[src/rtl/pong_pkg.sv]
// Shared constants and types for the pong game-state engine.
// Grid is 20x15 cells; paddles span five rows from their top position.
package pong_pkg;
  localparam int W          = 20;
  localparam int H          = 15;
  localparam int PADDLE     = 4;
  localparam int CENTER_X   = 10;
  localparam int CENTER_Y   = 7;
  localparam int PADDLE_MAX = H - 1 - PADDLE;

  typedef enum logic [1:0] {S_IDLE, S_PLAY, S_POINT, S_OVER} state_t;

  // DIR_POS is right for dx and down for dy.
  typedef enum logic {DIR_POS, DIR_NEG} dir_t;

  typedef struct packed {
    logic [4:0] x;
    logic [3:0] y;
    dir_t       dx;
    dir_t       dy;
  } ball_t;

  function automatic logic in_paddle(input logic [3:0] pos, input logic [3:0] y);
    return ({1'b0, y} >= {1'b0, pos}) && ({1'b0, y} <= {1'b0, pos} + 5'(PADDLE));
  endfunction
endpackage

[src/rtl/tick_gen.sv]
// Free-running divider: one-cycle tick every DIV clocks (DIV >= 2).
module tick_gen #(
  parameter int DIV = 2
) (
  input  logic clk,
  input  logic rst_n,
  output logic tick
);
  localparam int CW = $clog2(DIV);

  logic [CW-1:0] cnt;

  assign tick = (cnt == CW'(DIV - 1));

  always_ff @(posedge clk or negedge rst_n)
    if (!rst_n)    cnt <= '0;
    else if (tick) cnt <= '0;
    else           cnt <= cnt + 1'b1;
endmodule

[src/rtl/pong_game_engine.sv]
// Pong game state: ball, player/computer paddles, scores and match FSM.
// All motion advances on the game tick; outputs are grid-cell coordinates.
module pong_game_engine
  import pong_pkg::*;
#(
  parameter int TICK_DIV    = 2500000,
  parameter int COM_DIV     = 2,
  parameter int POINT_TICKS = 10,
  parameter int WIN_SCORE   = 9
) (
  input  logic       CLK_IN,
  input  logic       RESET_N,
  input  logic       btn_up,
  input  logic       btn_down,
  input  logic       btn_start,
  output logic [4:0] ballX,
  output logic [3:0] ballY,
  output logic [3:0] playerPos,
  output logic [3:0] comPos,
  output logic [3:0] playerScore,
  output logic [3:0] comScore,
  output logic       game_over
);
  localparam int CCW = $clog2(COM_DIV + 1);
  localparam int PCW = $clog2(POINT_TICKS + 1);

  logic           tick;
  logic [1:0]     up_sync, dn_sync;
  logic [2:0]     st_sync;
  logic           up_s, dn_s, start_pulse;
  state_t         state, state_nxt;
  ball_t          ball, ball_nxt;
  dir_t           serve_dx;
  logic [CCW-1:0] com_cnt;
  logic [PCW-1:0] pt_cnt;
  logic           miss_l, miss_r, pt_done, win;
  logic           play_tick, point_tick, paddle_tick, serve, clear_all;

  tick_gen #(.DIV(TICK_DIV)) u_tick (.clk(CLK_IN), .rst_n(RESET_N), .tick(tick));

  // Two-flop synchronisers; the third start flop only feeds the edge detect.
  always_ff @(posedge CLK_IN or negedge RESET_N)
    if (!RESET_N) begin
      up_sync <= '0;
      dn_sync <= '0;
      st_sync <= '0;
    end else begin
      up_sync <= {up_sync[0], btn_up};
      dn_sync <= {dn_sync[0], btn_down};
      st_sync <= {st_sync[1:0], btn_start};
    end

  assign up_s        = up_sync[1];
  assign dn_s        = dn_sync[1];
  assign start_pulse = st_sync[1] & ~st_sync[2];

  assign pt_done = (pt_cnt == PCW'(POINT_TICKS - 1));
  assign win     = (playerScore == 4'(WIN_SCORE)) || (comScore == 4'(WIN_SCORE));

  // Ball step from pre-tick values; vertical flip is applied before the move.
  always_comb begin
    ball_nxt = ball;
    miss_l   = 1'b0;
    miss_r   = 1'b0;
    if ((ball.dy == DIR_POS && ball.y == 4'(H - 1)) || (ball.dy == DIR_NEG && ball.y == 4'd0))
      ball_nxt.dy = dir_t'(~ball.dy);
    ball_nxt.y = (ball_nxt.dy == DIR_POS) ? ball.y + 4'd1 : ball.y - 4'd1;
    if (ball.dx == DIR_NEG && ball.x == 5'd1) begin
      if (in_paddle(playerPos, ball.y)) begin
        ball_nxt.dx = DIR_POS;
        ball_nxt.x  = 5'd2;
      end else begin
        ball_nxt.x = 5'd0;
        miss_l     = 1'b1;
      end
    end else if (ball.dx == DIR_POS && ball.x == 5'(W - 2)) begin
      if (in_paddle(comPos, ball.y)) begin
        ball_nxt.dx = DIR_NEG;
        ball_nxt.x  = 5'(W - 3);
      end else begin
        ball_nxt.x = 5'(W - 1);
        miss_r     = 1'b1;
      end
    end else begin
      ball_nxt.x = (ball.dx == DIR_POS) ? ball.x + 5'd1 : ball.x - 5'd1;
    end
  end

  always_ff @(posedge CLK_IN or negedge RESET_N)
    if (!RESET_N) state <= S_IDLE;
    else          state <= state_nxt;

  always_comb begin
    state_nxt = state;
    case (state)
      S_IDLE:  if (start_pulse) state_nxt = S_PLAY;
      S_PLAY:  if (tick && (miss_l || miss_r)) state_nxt = S_POINT;
      S_POINT: if (tick && pt_done) state_nxt = win ? S_OVER : S_PLAY;
      S_OVER:  if (start_pulse) state_nxt = S_IDLE;
      default: state_nxt = S_IDLE;
    endcase
  end

  always_comb begin
    game_over   = (state == S_OVER);
    play_tick   = tick && (state == S_PLAY);
    point_tick  = tick && (state == S_POINT);
    paddle_tick = tick && (state != S_OVER);
    serve       = start_pulse && (state == S_IDLE);
    clear_all   = start_pulse && (state == S_OVER);
  end

  always_ff @(posedge CLK_IN or negedge RESET_N)
    if (!RESET_N) begin
      ball        <= '{x: 5'(CENTER_X), y: 4'(CENTER_Y), dx: DIR_POS, dy: DIR_POS};
      serve_dx    <= DIR_POS;
      playerPos   <= 4'd5;
      comPos      <= 4'd5;
      playerScore <= '0;
      comScore    <= '0;
      com_cnt     <= '0;
      pt_cnt      <= '0;
    end else if (clear_all) begin
      ball        <= '{x: 5'(CENTER_X), y: 4'(CENTER_Y), dx: DIR_POS, dy: DIR_POS};
      playerPos   <= 4'd5;
      comPos      <= 4'd5;
      playerScore <= '0;
      comScore    <= '0;
    end else begin
      if (serve) begin
        ball.dx <= DIR_POS;
        ball.dy <= DIR_POS;
      end
      if (paddle_tick) begin
        if (up_s && !dn_s && playerPos != 4'd0)
          playerPos <= playerPos - 4'd1;
        else if (dn_s && !up_s && playerPos < 4'(PADDLE_MAX))
          playerPos <= playerPos + 4'd1;
      end
      if (play_tick) begin
        ball <= ball_nxt;
        if (com_cnt == CCW'(COM_DIV - 1)) begin
          com_cnt <= '0;
          if ({1'b0, comPos} + 5'd2 < {1'b0, ball.y} && comPos < 4'(PADDLE_MAX))
            comPos <= comPos + 4'd1;
          else if ({1'b0, comPos} + 5'd2 > {1'b0, ball.y} && comPos != 4'd0)
            comPos <= comPos - 4'd1;
        end else begin
          com_cnt <= com_cnt + 1'b1;
        end
        if (miss_l) begin
          serve_dx <= DIR_NEG;
          if (comScore != 4'(WIN_SCORE)) comScore <= comScore + 4'd1;
        end
        if (miss_r) begin
          serve_dx <= DIR_POS;
          if (playerScore != 4'(WIN_SCORE)) playerScore <= playerScore + 4'd1;
        end
      end
      if (point_tick) begin
        if (pt_done) begin
          pt_cnt <= '0;
          if (!win) begin
            ball.x  <= 5'(CENTER_X);
            ball.y  <= 4'(CENTER_Y);
            ball.dx <= serve_dx;
          end
        end else begin
          pt_cnt <= pt_cnt + 1'b1;
        end
      end
    end

  assign ballX = ball.x;
  assign ballY = ball.y;
endmodule
[config.mk]
export PLATFORM = ihp-sg13g2
export DESIGN_NAME = pong_game_engine
export DESIGN_NICKNAME = d
export VERILOG_FILES = /design/src/rtl/pong_pkg.sv /design/src/rtl/tick_gen.sv /design/src/rtl/pong_game_engine.sv
export SDC_FILE = /design/constraint.sdc
export NUM_CORES = 1
export LEC_CHECK = 0
export BUFFER_PORTS_ARGS = -buffer_cell sg13g2_buf_2
export CORE_AREA = 35 35 156 159
export CTS_BUF_LIST = sg13g2_buf_4
export DETAILED_ROUTE_END_ITERATION = 8
export DIE_AREA = 0 0 191 194
export PLACE_DENSITY = 0.72
export SLEW_MARGIN = 10
export SYNTH_ARGS = -nofsm -noshare
export SYNTH_HDL_FRONTEND = slang
export SYNTH_HIERARCHICAL = 1
export SYNTH_SLANG_ARGS = --single-unit
[constraint.sdc]
create_clock -name CLK_IN -period 2 [get_ports CLK_IN]
set_clock_uncertainty 0.2 [all_clocks]
set_input_delay 0.4 -clock CLK_IN [delete_from_list [all_inputs] [get_ports CLK_IN]]
set_output_delay 0.4 -clock CLK_IN [all_outputs]
set_load 0.02 [all_outputs]
# ---- Word level (Yosys, flattened, before mapping)
# Cells that the tools add are included.
dict set report totals {
  inputBits 5
  out_inout_bits 26
  ff_bits 65
  word_cells 160
}
dict set report op_classes {
  n_lt_le_gt_ge 8
  add_sub_neg 16
  n_reduce_logical 47
  n_bitwise 5
  muxes 50
  n_eq_ne 18
}
# operator n
set op_table {}
lappend op_table {{4-bit 2-to-1 mux} 19}
lappend op_table {{10-bit 2-to-1 mux} 3}
lappend op_table {{4-bit by 1-bit adder with 4-bit output (second input constant)} 6}
lappend op_table {{22-bit by 1-bit adder with 22-bit output (second input constant)} 1}
lappend op_table {{22-bit == test (second input constant)} 1}
lappend op_table {{11-bit 2-to-1 mux} 2}
lappend op_table {{22-bit 2-to-1 mux} 1}
lappend op_table {{1-bit logical AND} 19}
lappend op_table {{2-bit 2-to-1 mux} 9}
lappend op_table {{4-bit == test (second input constant)} 4}
lappend op_table {{2-bit nonzero test} 8}
lappend op_table {{5-bit 2-to-1 mux} 3}
lappend op_table {{1-bit 2-to-1 mux} 12}
lappend op_table {{3-bit AND reduction} 4}
lappend op_table {{4-bit by 1-bit subtractor with 4-bit output (second input constant)} 3}
lappend op_table {{4-bit by 3-bit adder with 5-bit output (second input constant)} 2}
lappend op_table {{4-bit by 5-bit less-or-equal comparator with 1-bit output} 2}
lappend op_table {{3-bit nonzero test} 3}
lappend op_table {{4-bit >= comparator} 2}
lappend op_table {{4-bit < comparator (second input constant)} 2}
lappend op_table {{2-bit != test (second input constant)} 4}
lappend op_table {{4-bit != test (second input constant)} 2}
lappend op_table {{2-bit one-hot mux with 4 select lines} 1}
lappend op_table {{4-bit nonzero test} 2}
lappend op_table {{other kinds (19)} 29}

# ---- Longest topological paths before layout
# Gate-level depths: netlist (run 1).
dict set report depth {
  depth_word 11
  ltp_mapped 9
}

# ---- Modules after synthesis
# The synthesis (run 1) kept the hierarchy.
# mod n_inst area_each_um2 seq_area_each_um2 cells_per_inst
set by_module_without_submodules {}
lappend by_module_without_submodules {pong_game_engine 1 5261.6 2106.5 374}
lappend by_module_without_submodules {tick_gen 1 1910.6 1077.8 99}

# ---- Worst setup path before layout (run 1)
# Ideal clock, no wire load.
dict set report synth_timing {
  path_type {register to register}
  startpoint {register u_tick.cnt[11]}
  endpoint {register comPos[1]}
  setup_ns 0.119
  synth_period_minus_slack_ns 1.975
  path_slack_ns 0.025
  path_stages_with_launch 9
  path_buffers 0
  t_arrival_ns 1.656
  t_required_ns 1.681
  cell_sequence {dfrbpq_1 > or4_1 > or4_1 > nor3_2 > nand2_2 > nor3_1 > nand4_1 > nor4_1 > nand2b_1}
}
dict set report synth_via {
  elab_chain_cells 4
}
# item line_no
set synth_rtl {}
lappend synth_rtl {{from (decl)} tick_gen.sv:11} ;# logic [CW-1:0] cnt;
lappend synth_rtl {{from (signal assigned)} tick_gen.sv:18} ;# else cnt <= cnt + 1'b1;
lappend synth_rtl {{22-bit == test} tick_gen.sv:13} ;# assign tick = (cnt == CW'(DIV - 1));
lappend synth_rtl {{net tick} pong_game_engine.sv:27} ;# logic tick;
lappend synth_rtl {{1-bit logical AND} pong_game_engine.sv:106} ;# play_tick = tick && (state == S_PLAY);
lappend synth_rtl {{2-bit nonzero test (no source line)} -}
lappend synth_rtl {{3-bit AND reduction (no source line)} -}
lappend synth_rtl {{to (signal assigned)} pong_game_engine.sv:145} ;# comPos <= comPos + 4'd1;
lappend synth_rtl {{to (signal assigned)} pong_game_engine.sv:147} ;# comPos <= comPos - 4'd1;
lappend synth_rtl {{to (decl)} pong_game_engine.sv:19} ;# output logic [3:0] comPos,
# The timed path passes the listed nets, and every way through them passes these cells.
# A chain may end at the register's enable or synchronous reset.

# ---- Worst setup path in the final report (run 1)
dict set report layout_timing {
  startpoint {register u_tick.cnt[12]}
  endpoint {register comScore[0]}
}
dict set report layout_via {
  elab_chain_cells 4
}
# item line_no
set layout_rtl {}
lappend layout_rtl {{22-bit == test} tick_gen.sv:13}
lappend layout_rtl {{net tick} pong_game_engine.sv:27}
lappend layout_rtl {{1-bit logical AND} pong_game_engine.sv:106}
lappend layout_rtl {{2-bit nonzero test (no source line)} -}
lappend layout_rtl {{3-bit AND reduction (no source line)} -}
lappend layout_rtl {{to (signal assigned)} pong_game_engine.sv:153} ;# if (comScore != 4'(WIN_SCORE)) comScore <= comScore + 4'd1;
lappend layout_rtl {{to (decl)} pong_game_engine.sv:21} ;# output logic [3:0] comScore,
# The timed path passes the listed nets, and every way through them passes these cells.

==> out/results.ini, run 1 <==
[placement]
post-place-ws_ns=0.0440
portBuffers=30
gp_congestion=0.484
hpwl_um=9820
dpl_cell_area_mm2=0.00746

[clock_tree]
clockRootBuffer=buf_4
clock_path_buffers=2
clk_pin_slew_ns=0.04
cts_sinks=65
cts_buffers=17
clk_latency_ns=0.28
cts_tree=done
cts_max_level=4

[pwr]
netSwitchingPower_mw=0.352
ir_drop_mv=6.33
combPwrFrac_pct=1.5
p_int_mw=2.09
clockPowerShare_pct=27.0
powerDensity_mw_per_mm2=306
seqPwrFrac_pct=71.5
p_leak_nw=448
switching_share_pct=14.4

[synth]
synth_top_area_share_pct=44.4
synth_area_mm2=0.00717
yosys-top-cells-area=dfrbpq_1 (44%), xnor2_1 (5.1%), o21ai_1 (4.7%), nor2_1 (4.3%), nand2_1 (4.1%)
ys_seq_elements=65
avgSynthCellArea_um2=15.2
yosysWarnings=4
synth_top_area_cell=dfrbpq_1
syn_inst=473
netlist-cell-type-count=34
seq_area_frac_synth_pct=44.4
syn-num-nets=478

[route]
remaining_drc_errors=0
vias=3553
via_per_inst=6.30
drt-initial-drc-count=170
routed_wl_um=12800
drt.antenna.violating_nets=0
wl_per_cell_um=22.7
dr.pass1.iters=4

[run_status]
violations=max-fanout violations
status=complete, but fails checks

[floorplan]
die_w_um=191
nWellTaps=0
num_rows=32
pin_count=31
initial_utilization_pct=49.0
die_h_um=194
die_area_mm2=0.0371
core_area_mm2=0.0146

[min_path]
min_from=st_sync[0]
min_path_cells=0
whs_endpoint=st_sync[1]
hold_path_class=flop to flop

[worst_setup_path]
cp-end-kind=flop
reg2reg_depth=9
r2r-start=u_tick/cnt[12]
start_kind=flop
crit_path_start=u_tick/cnt[12]
r2r_slack_ns=0.12
path_max_fanout=6
arrival_ns=1.80
cp.required_ns=1.92
critical_path_class=flop to flop
worst_r2r_endpoint=comScore[0]

[timing]
slew_headroom_pct=84.1
fin_ws_ns=0.122
worst_slew_pin_slew_ns=0.398
drv_fanout=1
fin_crit_sh_pct=93.9
timing.final.hold_violations=0
setup_violations=0
rsz0062_at_grt=yes
slew_viol_final=0
final.min_clock_period_ns=1.88
clock.fmax_mhz=533

[global_routing]
grt_first_pass_wirelength_um=21100
grt_pass1_vias=3420
grtUsageTotal_pct=4.80
grt-ovfl-total=0
antenna_found_initial=0
grt_max_degree=17

[finish]
area.growth.synth_to_final_pct=11.2
antenna_cells=0
finalCoreUtilization_pct=54.5
nets=556
postLayoutCellArea_mm2=0.00797
drive_above_1_share_pct=12.4

[run]
drv_cap=0

power groups by stage:
stage | clock network (mW) | logic (mW) | registers, mW
global placement | 0 | 0.0311 | 1.77
CTS | 0.674 | 0.0377 | 1.75
finish | 0.660 | 0.0369 | 1.75
global route | 0.732 | 0.0408 | 1.74
detailed placement | 0 | 0.0317 | 1.77
floorplan | 0 | 0.00650 | 1.77
layer usage:
| layer | share of wire (%) | global-route usage, % | routed length [um] |
|---|---|---|---|
| Metal2 | 52 | 12.1 | 6590 |
| Metal4 | 4.1 | 0 | 527 |
| Metal3 | 44 | 7.57 | 5640 |
| Metal5 | 0.22 | 0 | 28 |
per-stage QoR:
stage / setup TNS [ns] / std cells / hold WS, ns / power, mW
4_1_cts: 0 / 555 / 0.00465 / 2.46
3_3_place_gp: 0 / 518 / -0.0119 / 1.80
2_1_floorplan: 0 / 473 / -0.0164 / 1.77
5_1_grt: -0.00512 / 564 / 0.00640 / 2.52
3_5_place_dp: 0 / 518 / -0.0130 / 1.80
6_report: 0 / 564 / 0.000790 / 2.44
final cells by class:
class | instances | area, um^2
clock buffer | 17 | 247
clock inverter | 15 | 81.6
fill | 831 | 6660
inverter | 28 | 152
multi-input combinational | 346 | 3520
sequential | 65 | 3190
timing repair buffer | 93 | 789
layout by cell type (no fill, tap or decap), types with 3 or more instances in the layout:
master         count
nand3_1           30
a21oi_1           24
nand2b_1          14
buf_1             50
nor2b_1            9
or4_1              8
nor3_1            13
a21o_1             8
buf_4             17
or2_1             10
a221oi_1           8
buf_2             38
o21ai_1           37
nand3b_1           4
nand2_1           40
nand4_1           19
nand2_2            3
a22oi_1            3
dfrbpq_1          63
xnor2_1           25
xor2_1             3
nor4_1             9
and2_1             7
or3_1              4
dlygate4sd3_1      5
inv_1             43
and4_1             3
mux2_1             8
and3_1             6
nor2_1            41
cells in the mapped netlist:
cell type / number
nor3_2: 1
nor3_1: 14
mux2_1: 8
and2_1: 9
nand4_1: 19
a221oi_1: 8
buf_2: 4
nor4_2: 1
buf_4: 4
inv_1: 28
buf_8: 4
nand2b_1: 14
a21o_1: 8
or4_1: 8
xor2_1: 3
nor2b_2: 2
nand3b_1: 4
nor2b_1: 9
nand3_1: 30
o21ai_1: 37
nor2_2: 1
buf_1: 22
and4_1: 3
xnor2_1: 25
or2_1: 10
and3_1: 6
a21oi_1: 24
dfrbpq_1: 65
nor2_1: 42
nor4_1: 10
nand2_2: 2
or3_1: 4
nand2_1: 41
a22oi_1: 3
cell families after synthesis:
group                     after synthesis  share of synthesized area (%)
AOI/OAI and AO/OA                      80                           11.2
xor gates and xnor gates               28                           5.67
buffers and inverters                  62                           6.98
DFF                                    65                           44.4
muxes                                   8                           2.02
and+or+nand+nor                       230                           29.7
what timing repair did:
item | CTS | global route
endpoints found under the setup margin | 0 | 28
hold buffers | 5 | 0
hold endpoints to repair | 5 | 0
resized for setup | 0 | 11
setup buffers | 0 | 9
critical path: stages, from the launching register on:
cell and delay [ns]:
dfrbpq_2 0.20, or4_1 0.21, or4_1 0.21, nor3_2 0.14
buf_2 0.13, nand2_2 0.06, buf_2 0.11, buf_2 0.11
or3_1 0.18, a221oi_1 0.17
worst max path at each step:
stage	end	slack, ns	depth (start not counted)
floorplan	comPos[1]	0.03	8
global placement	playerPos[3]	0.09	7
detailed placement	ballY[2]	0.04	8
CTS	comScore[2]	0.009	8
global route	ball[1]	-0.005	11
finish	comScore[0]	0.12	9
state kept, by name, summed over array words and instances, names as in the netlist:
name         cells
u_tick/cnt      22
ballX            5
ballY            4
comPos           4
comScore         4
playerPos        4
playerScore      4
pt_cnt           4
st_sync          3
ball             2
com_cnt          2
dn_sync          2
state            2
up_sync          2
serve_dx         1
Power figures use the tool's default switching activity.
==> run 2, diff against run 1 <==
BUFFER_PORTS_ARGS = -buffer_cell sg13g2_buf_4   (was -buffer_cell sg13g2_buf_2)
CORE_AREA = 24 24 145 148   (was 35 35 156 159)
DIE_AREA = 0 0 169 172   (was 0 0 191 194)
PLACE_DENSITY = not set   (was 0.72)
PLACE_DENSITY_LB_ADDON = 0.3   (was not set)
==> run 2 against run 1 <==
Largest power group unchanged. Core utilization is 1.0 points higher. Non-clock buffer count is 4 higher. Flip-flop and latch count stayed put. First-iteration DRC count is 18% higher. Count of clock-buffer cells in the layout stayed put. Via count is 0.28% lower. Highest routed layer is now Metal4. The run ends with negative hold slack, max-fanout violations unresolved. Worst hold slack worse by 0.0018 ns. Register-to-register slack better by 0.02 ns.
==> out/results.ini, run 2 (synthesized netlist as in run 1, its figures left out) <==
[pwr]
ir_drop_mv=4.46  ; was 6.33 mV
p_leak_nw=438  ; was 448 nW
powerDensity_mw_per_mm2=301  ; was 306 mW/mm^2

[finish]
antenna_cells=0  ; unchanged
nets=560  ; was 556
largest_register=u_tick/cnt  ; unchanged
final_cell_mix=dfrbpq_1 (65), buf_1 (61), buf_4 (47)  ; was dfrbpq_1 (63), buf_1 (50), inv_1 (43)
drive_above_1_share_pct=10.4  ; was 12.4%
largest_reg_flops=22  ; unchanged
postLayoutCellArea_mm2=0.00813  ; was 0.00797 mm^2
final_common_cell=dfrbpq_1  ; unchanged
area.growth.synth_to_final_pct=13.3  ; was 11.2%
finalCoreUtilization_pct=55.5  ; was 54.5%

[placement]
dpl_cell_area_mm2=0.00770  ; was 0.00746 mm^2
portBuffers=30  ; unchanged
hpwl_um=9580  ; was 9820 um
gp_congestion=0.483  ; was 0.484
post-place-ws_ns=0.0696  ; was 0.0440 ns

[route]
wl_per_cell_um=22.1  ; was 22.7 um
drt-initial-drc-count=200  ; was 170
via_per_inst=6.24  ; was 6.30
remaining_drc_errors=0  ; unchanged
vias=3543  ; was 3553
drt.antenna.violating_nets=0  ; unchanged
routed_wl_um=12600  ; was 12800 um
dr.pass1.iters=4  ; unchanged

[timing]
clock.fmax_mhz=539  ; was 533 MHz
slew_viol_final=0  ; unchanged
fin_ws_ns=0.145  ; was 0.122 ns
worst_slew_pin_slew_ns=0.330  ; was 0.398 ns
slew_headroom_pct=86.8  ; was 84.1%
holdWs_ns=-0.00105  ; was 0.000790 ns
final.min_clock_period_ns=1.86  ; was 1.88 ns
drv_fanout=1  ; unchanged
setup_violations=0  ; unchanged
fin_crit_sh_pct=92.8  ; was 93.9%
timing.final.hold_violations=2  ; was 0

[clock_tree]
cts_tree=done  ; unchanged
clk_latency_ns=0.28  ; about the same
cts_sinks=65  ; unchanged
clockRootBuffer=buf_4  ; unchanged
clk_pin_slew_ns=0.04  ; about the same
clock_path_buffers=2  ; unchanged
cts_max_level=4  ; unchanged
cts_buffers=17  ; unchanged

[global_routing]
grt-ovfl-total=0  ; unchanged
grt_pass1_vias=3561  ; was 3420
antenna_found_initial=0  ; unchanged
grt_first_pass_wirelength_um=21000  ; was 21100 um
grtUsageTotal_pct=6.18  ; was 4.80%
grt_max_degree=17  ; unchanged

[worst_setup_path]
path_max_fanout=4  ; was 6
r2r-start=u_tick/cnt[12]  ; unchanged
critical_path_class=flop to flop  ; unchanged
start_kind=flop  ; unchanged
critPathSlowestCell=or4_1  ; unchanged
cp.required_ns=1.95  ; was 1.92 ns
cp-end-kind=flop  ; unchanged
worst_r2r_endpoint=ball[1]  ; was comScore[0]
arrival_ns=1.81  ; was 1.80 ns
crit_path_start=u_tick/cnt[12]  ; unchanged
max_stage_delay_ns=0.22  ; was 0.21 ns
path_cells=or4_1 -> or4_1 -> nor3_2 -> buf_1 -> nand3_1 -> nor2_1 -> nand4_1 -> buf_2 -> buf_1 -> a21o_1 -> o21ai_1  ; was or4_1 -> or4_1 -> nor3_2 -> buf_2 -> nand2_2 -> buf_2 -> buf_2 -> or3_1 -> a221oi_1
r2r_slack_ns=0.14  ; was 0.12 ns
reg2reg_depth=11  ; was 9

[floorplan]
core_area_mm2=0.0146  ; unchanged
num_rows=32  ; unchanged
pin_count=31  ; unchanged
initial_utilization_pct=49.0  ; unchanged
die_h_um=172  ; was 194 um
die_area_mm2=0.0291  ; was 0.0371 mm^2
nWellTaps=0  ; unchanged
die_w_um=169  ; was 191 um

[min_path]
min_from=dn_sync[0]  ; was st_sync[0]
hold_path_class=flop to flop  ; unchanged
min_path_cells=0  ; unchanged
whs_endpoint=dn_sync[1]  ; was st_sync[1]

[run_status]
status=complete, but fails checks  ; unchanged
violations=negative hold slack, max-fanout violations  ; was max-fanout violations

[run]
drv_cap=0  ; unchanged

run 2: cell count changes in the layout (fill, tap and decap cells not counted), moves of 2 or more:
cell | previous run | this run
buf_1 | 50 | 61
buf_4 | 17 | 47
dfrbpq_2 | 2 | 0
buf_2 | 38 | 2
dfrbpq_1 | 63 | 65
run 2: stage by stage:
| stage | hold slack (ns) | instances | TNS, ns | total power, mW |
|---|---|---|---|---|
| after floorplan | -0.0164 | 473 | 0 | 1.77 |
| after global placement | -0.0139 | 529 | 0 | 1.80 |
| after detailed placement | -0.0127 | 529 | 0 | 1.80 |
| after CTS | 0.00148 | 565 | 0 | 2.46 |
| after global routing | 0.00603 | 568 | -0.0224 | 2.52 |
| final | -0.00105 | 568 | 0 | 2.44 |
run 2: routing by layer:
metal,vias to the layer above,wire length [um],track usage [%]
Metal2,1609,6670,15.3
Metal1,1860,-,-
Metal5,-,0,0
Metal3,74,5610,10.0
Metal4,0,290,0.0317
run 2: power by group:
group / internal (mW) / switching, mW
combinational: 0.0154 / 0.0228
sequential: 1.74 / 0.00196
clock: 0.331 / 0.326
run 2: critical path, delay by kind of cell (launching register included):
family | cells | cell delay [ns]
flip-flops | 1 | 0.20
buffers and inverters | 3 | 0.32
AND/OR/NAND/NOR | 6 | 0.86
AO/OA/AOI/OAI | 2 | 0.15
run 2: final cells by class:
type,instances,area (um^2)
clock buffers,17,247
clock inverters,15,81.6
fillers,832,6500
inverters,28,152
multi-input cells,346,3500
flip-flops and latches,65,3180
repair buffers,97,962
run 2: timing repair:
action / in CTS / in global routing
resized for setup: 0 / 3
hold buffers: 4 / 0
setup buffers: 0 / 3
setup endpoints to repair: 0 / 15
endpoints found under the hold margin: 4 / 0
run 2: how the worst max path moves through the flow:
stage | to | depth (start not counted)
after detailed placement | comScore[2] | 9
after global routing | ball[1] | 11
after CTS | comScore[2] | 9
after global placement | comScore[2] | 9
final | ball[1] | 11
after floorplan | comPos[1] | 8
==> run 3, diff against run 2 <==
==> constraint.sdc (replaced) <==
create_clock -name CLK_IN -period 1.51 [get_ports CLK_IN]
set_clock_uncertainty 0.2 [all_clocks]
set_input_delay 0.302 -clock CLK_IN [delete_from_list [all_inputs] [get_ports CLK_IN]]
set_output_delay 0.302 -clock CLK_IN [all_outputs]
set_load 0.05 [all_outputs]
==> run 3 against run 2 <==
The run ends with negative hold slack, max-fanout violations, negative setup slack unresolved. Sequential share of layout area shrank 3.5 points. Count of clock-buffer cells in the layout is the same. Worst hold slack lost 0.00066 ns. Wire length grew 14%. Combinational power grew 46%. Global-route usage grew 0.51 points. Worst setup slack lost 0.38 ns. Critical path depth shrank 1. Critical path type unchanged. Largest cell class unchanged. Largest power group unchanged.
==> out/results.ini, run 3 (synthesized netlist as in run 1, its figures left out) <==
[placement]
gp_congestion=0.482  ; was 0.483
dp.cells=586  ; was 529
dpl_cell_area_mm2=0.00822  ; was 0.00770 mm^2
portBuffers=30  ; unchanged
hpwl_um=10700  ; was 9580 um

[timing]
setup_violations=32  ; was 0
slew_viol_final=0  ; unchanged
clock.fmax_mhz=572  ; was 539 MHz
fin_crit_sh_pct=116  ; was 92.8%
final.min_clock_period_ns=1.75  ; was 1.86 ns
rsz0062_at_grt=yes
drv_fanout=1  ; unchanged
holdWs_ns=-0.00171  ; was -0.00105 ns
timing.final.hold_violations=1  ; was 2
slew_headroom_pct=89.2  ; was 86.8%
fin_ws_ns=-0.238  ; was 0.145 ns
worst_slew_pin_slew_ns=0.272  ; was 0.330 ns

[worst_setup_path]
critical_path_class=flop to flop  ; unchanged
max_stage_delay_ns=0.25  ; was 0.22 ns
crit_top_cell=buf_8
worst-path-buf-inv=4  ; was 3
path_cells=nand3_1 -> or4_1 -> nor3_2 -> buf_8 -> buf_1 -> buf_8 -> nand3b_1 -> buf_2 -> or3_1 -> a21oi_1  ; was or4_1 -> or4_1 -> nor3_2 -> buf_1 -> nand3_1 -> nor2_1 -> nand4_1 -> buf_2 -> buf_1 -> a21o_1 -> o21ai_1
path_max_fanout=8  ; was 4
start_kind=flop  ; unchanged
reg2reg_depth=10  ; was 11
critPathTopFamily=simple AND/OR/NAND/NOR gates  ; unchanged
cp-end-kind=flop  ; unchanged
worst_r2r_endpoint=playerPos[2]  ; was ball[1]
r2r_slack_ns=-0.24  ; was 0.14 ns
arrival_ns=1.70  ; was 1.81 ns
r2r-start=u_tick/cnt[13]  ; was u_tick/cnt[12]
critPathSlowestCell=or4_1  ; unchanged
cp.required_ns=1.46  ; was 1.95 ns

[route]
routed_wl_um=14300  ; was 12600 um
wl_per_cell_um=22.3  ; was 22.1 um
remaining_drc_errors=0  ; unchanged
topRoutingLayerUsed=Metal5  ; was Metal4
via_per_inst=6.07  ; was 6.24
drt-initial-drc-count=286  ; was 200
wl_metal4_um=574  ; was 290 um
vias=3897  ; was 3543
metal2_length_um=7720  ; was 6670 um
wl_metal3_um=6030  ; was 5610 um
dr.pass1.iters=4  ; unchanged
drt.antenna.violating_nets=0  ; unchanged

[finish]
drive_above_1_share_pct=17.9  ; was 10.4%
antenna_cells=0  ; unchanged
nets=634  ; was 560
fin_cells=642  ; was 568
largest_register=u_tick/cnt  ; unchanged
fillers=774  ; was 832
area.growth.synth_to_final_pct=24.7  ; was 13.3%
multi_input_area_mm2=0.00358  ; was 0.00350 mm^2
final_common_cell=buf_1  ; was dfrbpq_1
largest_reg_flops=22  ; unchanged
final_cell_mix=buf_1 (101), dfrbpq_1 (59), buf_4 (49)  ; was dfrbpq_1 (65), buf_1 (61), buf_4 (47)
postLayoutCellArea_mm2=0.00894  ; was 0.00813 mm^2
area.sequential_mm2=0.00320  ; was 0.00318 mm^2
finalCoreUtilization_pct=61.1  ; was 55.5%

[min_path]
hold_path_class=flop to flop  ; unchanged
whs_endpoint=up_sync[1]  ; was dn_sync[1]
min_from=up_sync[0]  ; was dn_sync[0]
min_path_cells=0  ; unchanged

[clock_tree]
clk_latency_ns=0.29  ; was 0.28 ns
cts_tree=done  ; unchanged
cts_buffers=17  ; unchanged
clk_pin_slew_ns=0.04  ; about the same
clock_path_buffers=2  ; unchanged
clockRootBuffer=buf_4  ; unchanged
cts_max_level=4  ; unchanged
cts_sinks=65  ; unchanged

[global_routing]
antenna_found_initial=0  ; unchanged
grtUsageTotal_pct=6.69  ; was 6.18%
grt_max_degree=17  ; unchanged
grt_pass1_vias=3777  ; was 3561
grt_first_pass_wirelength_um=22700  ; was 21000 um
grt-ovfl-total=0  ; unchanged

[floorplan]
die_h_um=172  ; unchanged
core_area_mm2=0.0146  ; unchanged
initial_utilization_pct=49.0  ; unchanged
die_w_um=169  ; unchanged
pin_count=31  ; unchanged
die_area_mm2=0.0291  ; unchanged
nWellTaps=0  ; unchanged
num_rows=32  ; unchanged

[pwr]
p_leak_nw=404  ; was 438 nW
powerDensity_mw_per_mm2=362  ; was 301 mW/mm^2
ir_drop_mv=3.62  ; was 4.46 mV
finalPower_mw=3.24  ; was 2.44 mW

[run]
drv_cap=0  ; unchanged

[run_status]
status=complete, but fails checks  ; unchanged
violations=negative hold slack, max-fanout violations, negative setup slack  ; was negative hold slack, max-fanout violations

run 3: metal layers:
metal | global-route usage (%) | vias up
Metal5 | 0 | -
Metal4 | 0 | 3
Metal3 | 10.3 | 96
Metal2 | 17.4 | 1780
Metal1 | - | 2018
run 3: metrics by stage:
step	setup slack, ns	setup TNS (ns)
2_1_floorplan	-0.428	-7.60
3_3_place_gp	-0.205	-5.12
3_5_place_dp	-0.273	-6.50
4_1_cts	-0.251	-6.43
5_1_grt	-0.339	-8.81
6_report	-0.238	-5.66
run 3: area by class of cell:
type / count / share of cell area, %
sequential: 65 / 35.7
clock inverter: 15 / 0.913
inverter: 28 / 1.70
timing repair buffer: 171 / 18.9
clock buffer: 17 / 2.76
multi-input combinational: 346 / 40.0
run 3: what timing repair did:
action	in CTS	in global routing
cloned	0	0
pin swaps	16	24
gates resized for setup	20	26
endpoints found under the hold margin	4	0
setup endpoints to repair	36	49
hold buffers	4	0
setup buffers	11	12
run 3: how the worst max path moves through the flow:
| stage | start | end | slack, ns | cells after the start |
|---|---|---|---|---|
| 4_1_cts | u_tick/cnt[11] | ball[1] | -0.25 | 9 |
| 6_report | u_tick/cnt[13] | playerPos[2] | -0.24 | 10 |
| 3_3_place_gp | u_tick/cnt[13] | playerPos[3] | -0.20 | 7 |
| 5_1_grt | u_tick/cnt[13] | ballY[2] | -0.34 | 10 |
| 3_5_place_dp | u_tick/cnt[8] | playerPos[2] | -0.27 | 8 |
| 2_1_floorplan | u_tick/cnt[11] | comPos[1] | -0.43 | 8 |
run 3: power breakdown:
group          switching, mW  internal, mW  total, mW
Combinational         0.0315        0.0239     0.0556
Sequential           0.00295          2.31       2.31
Clock                  0.431         0.439      0.870
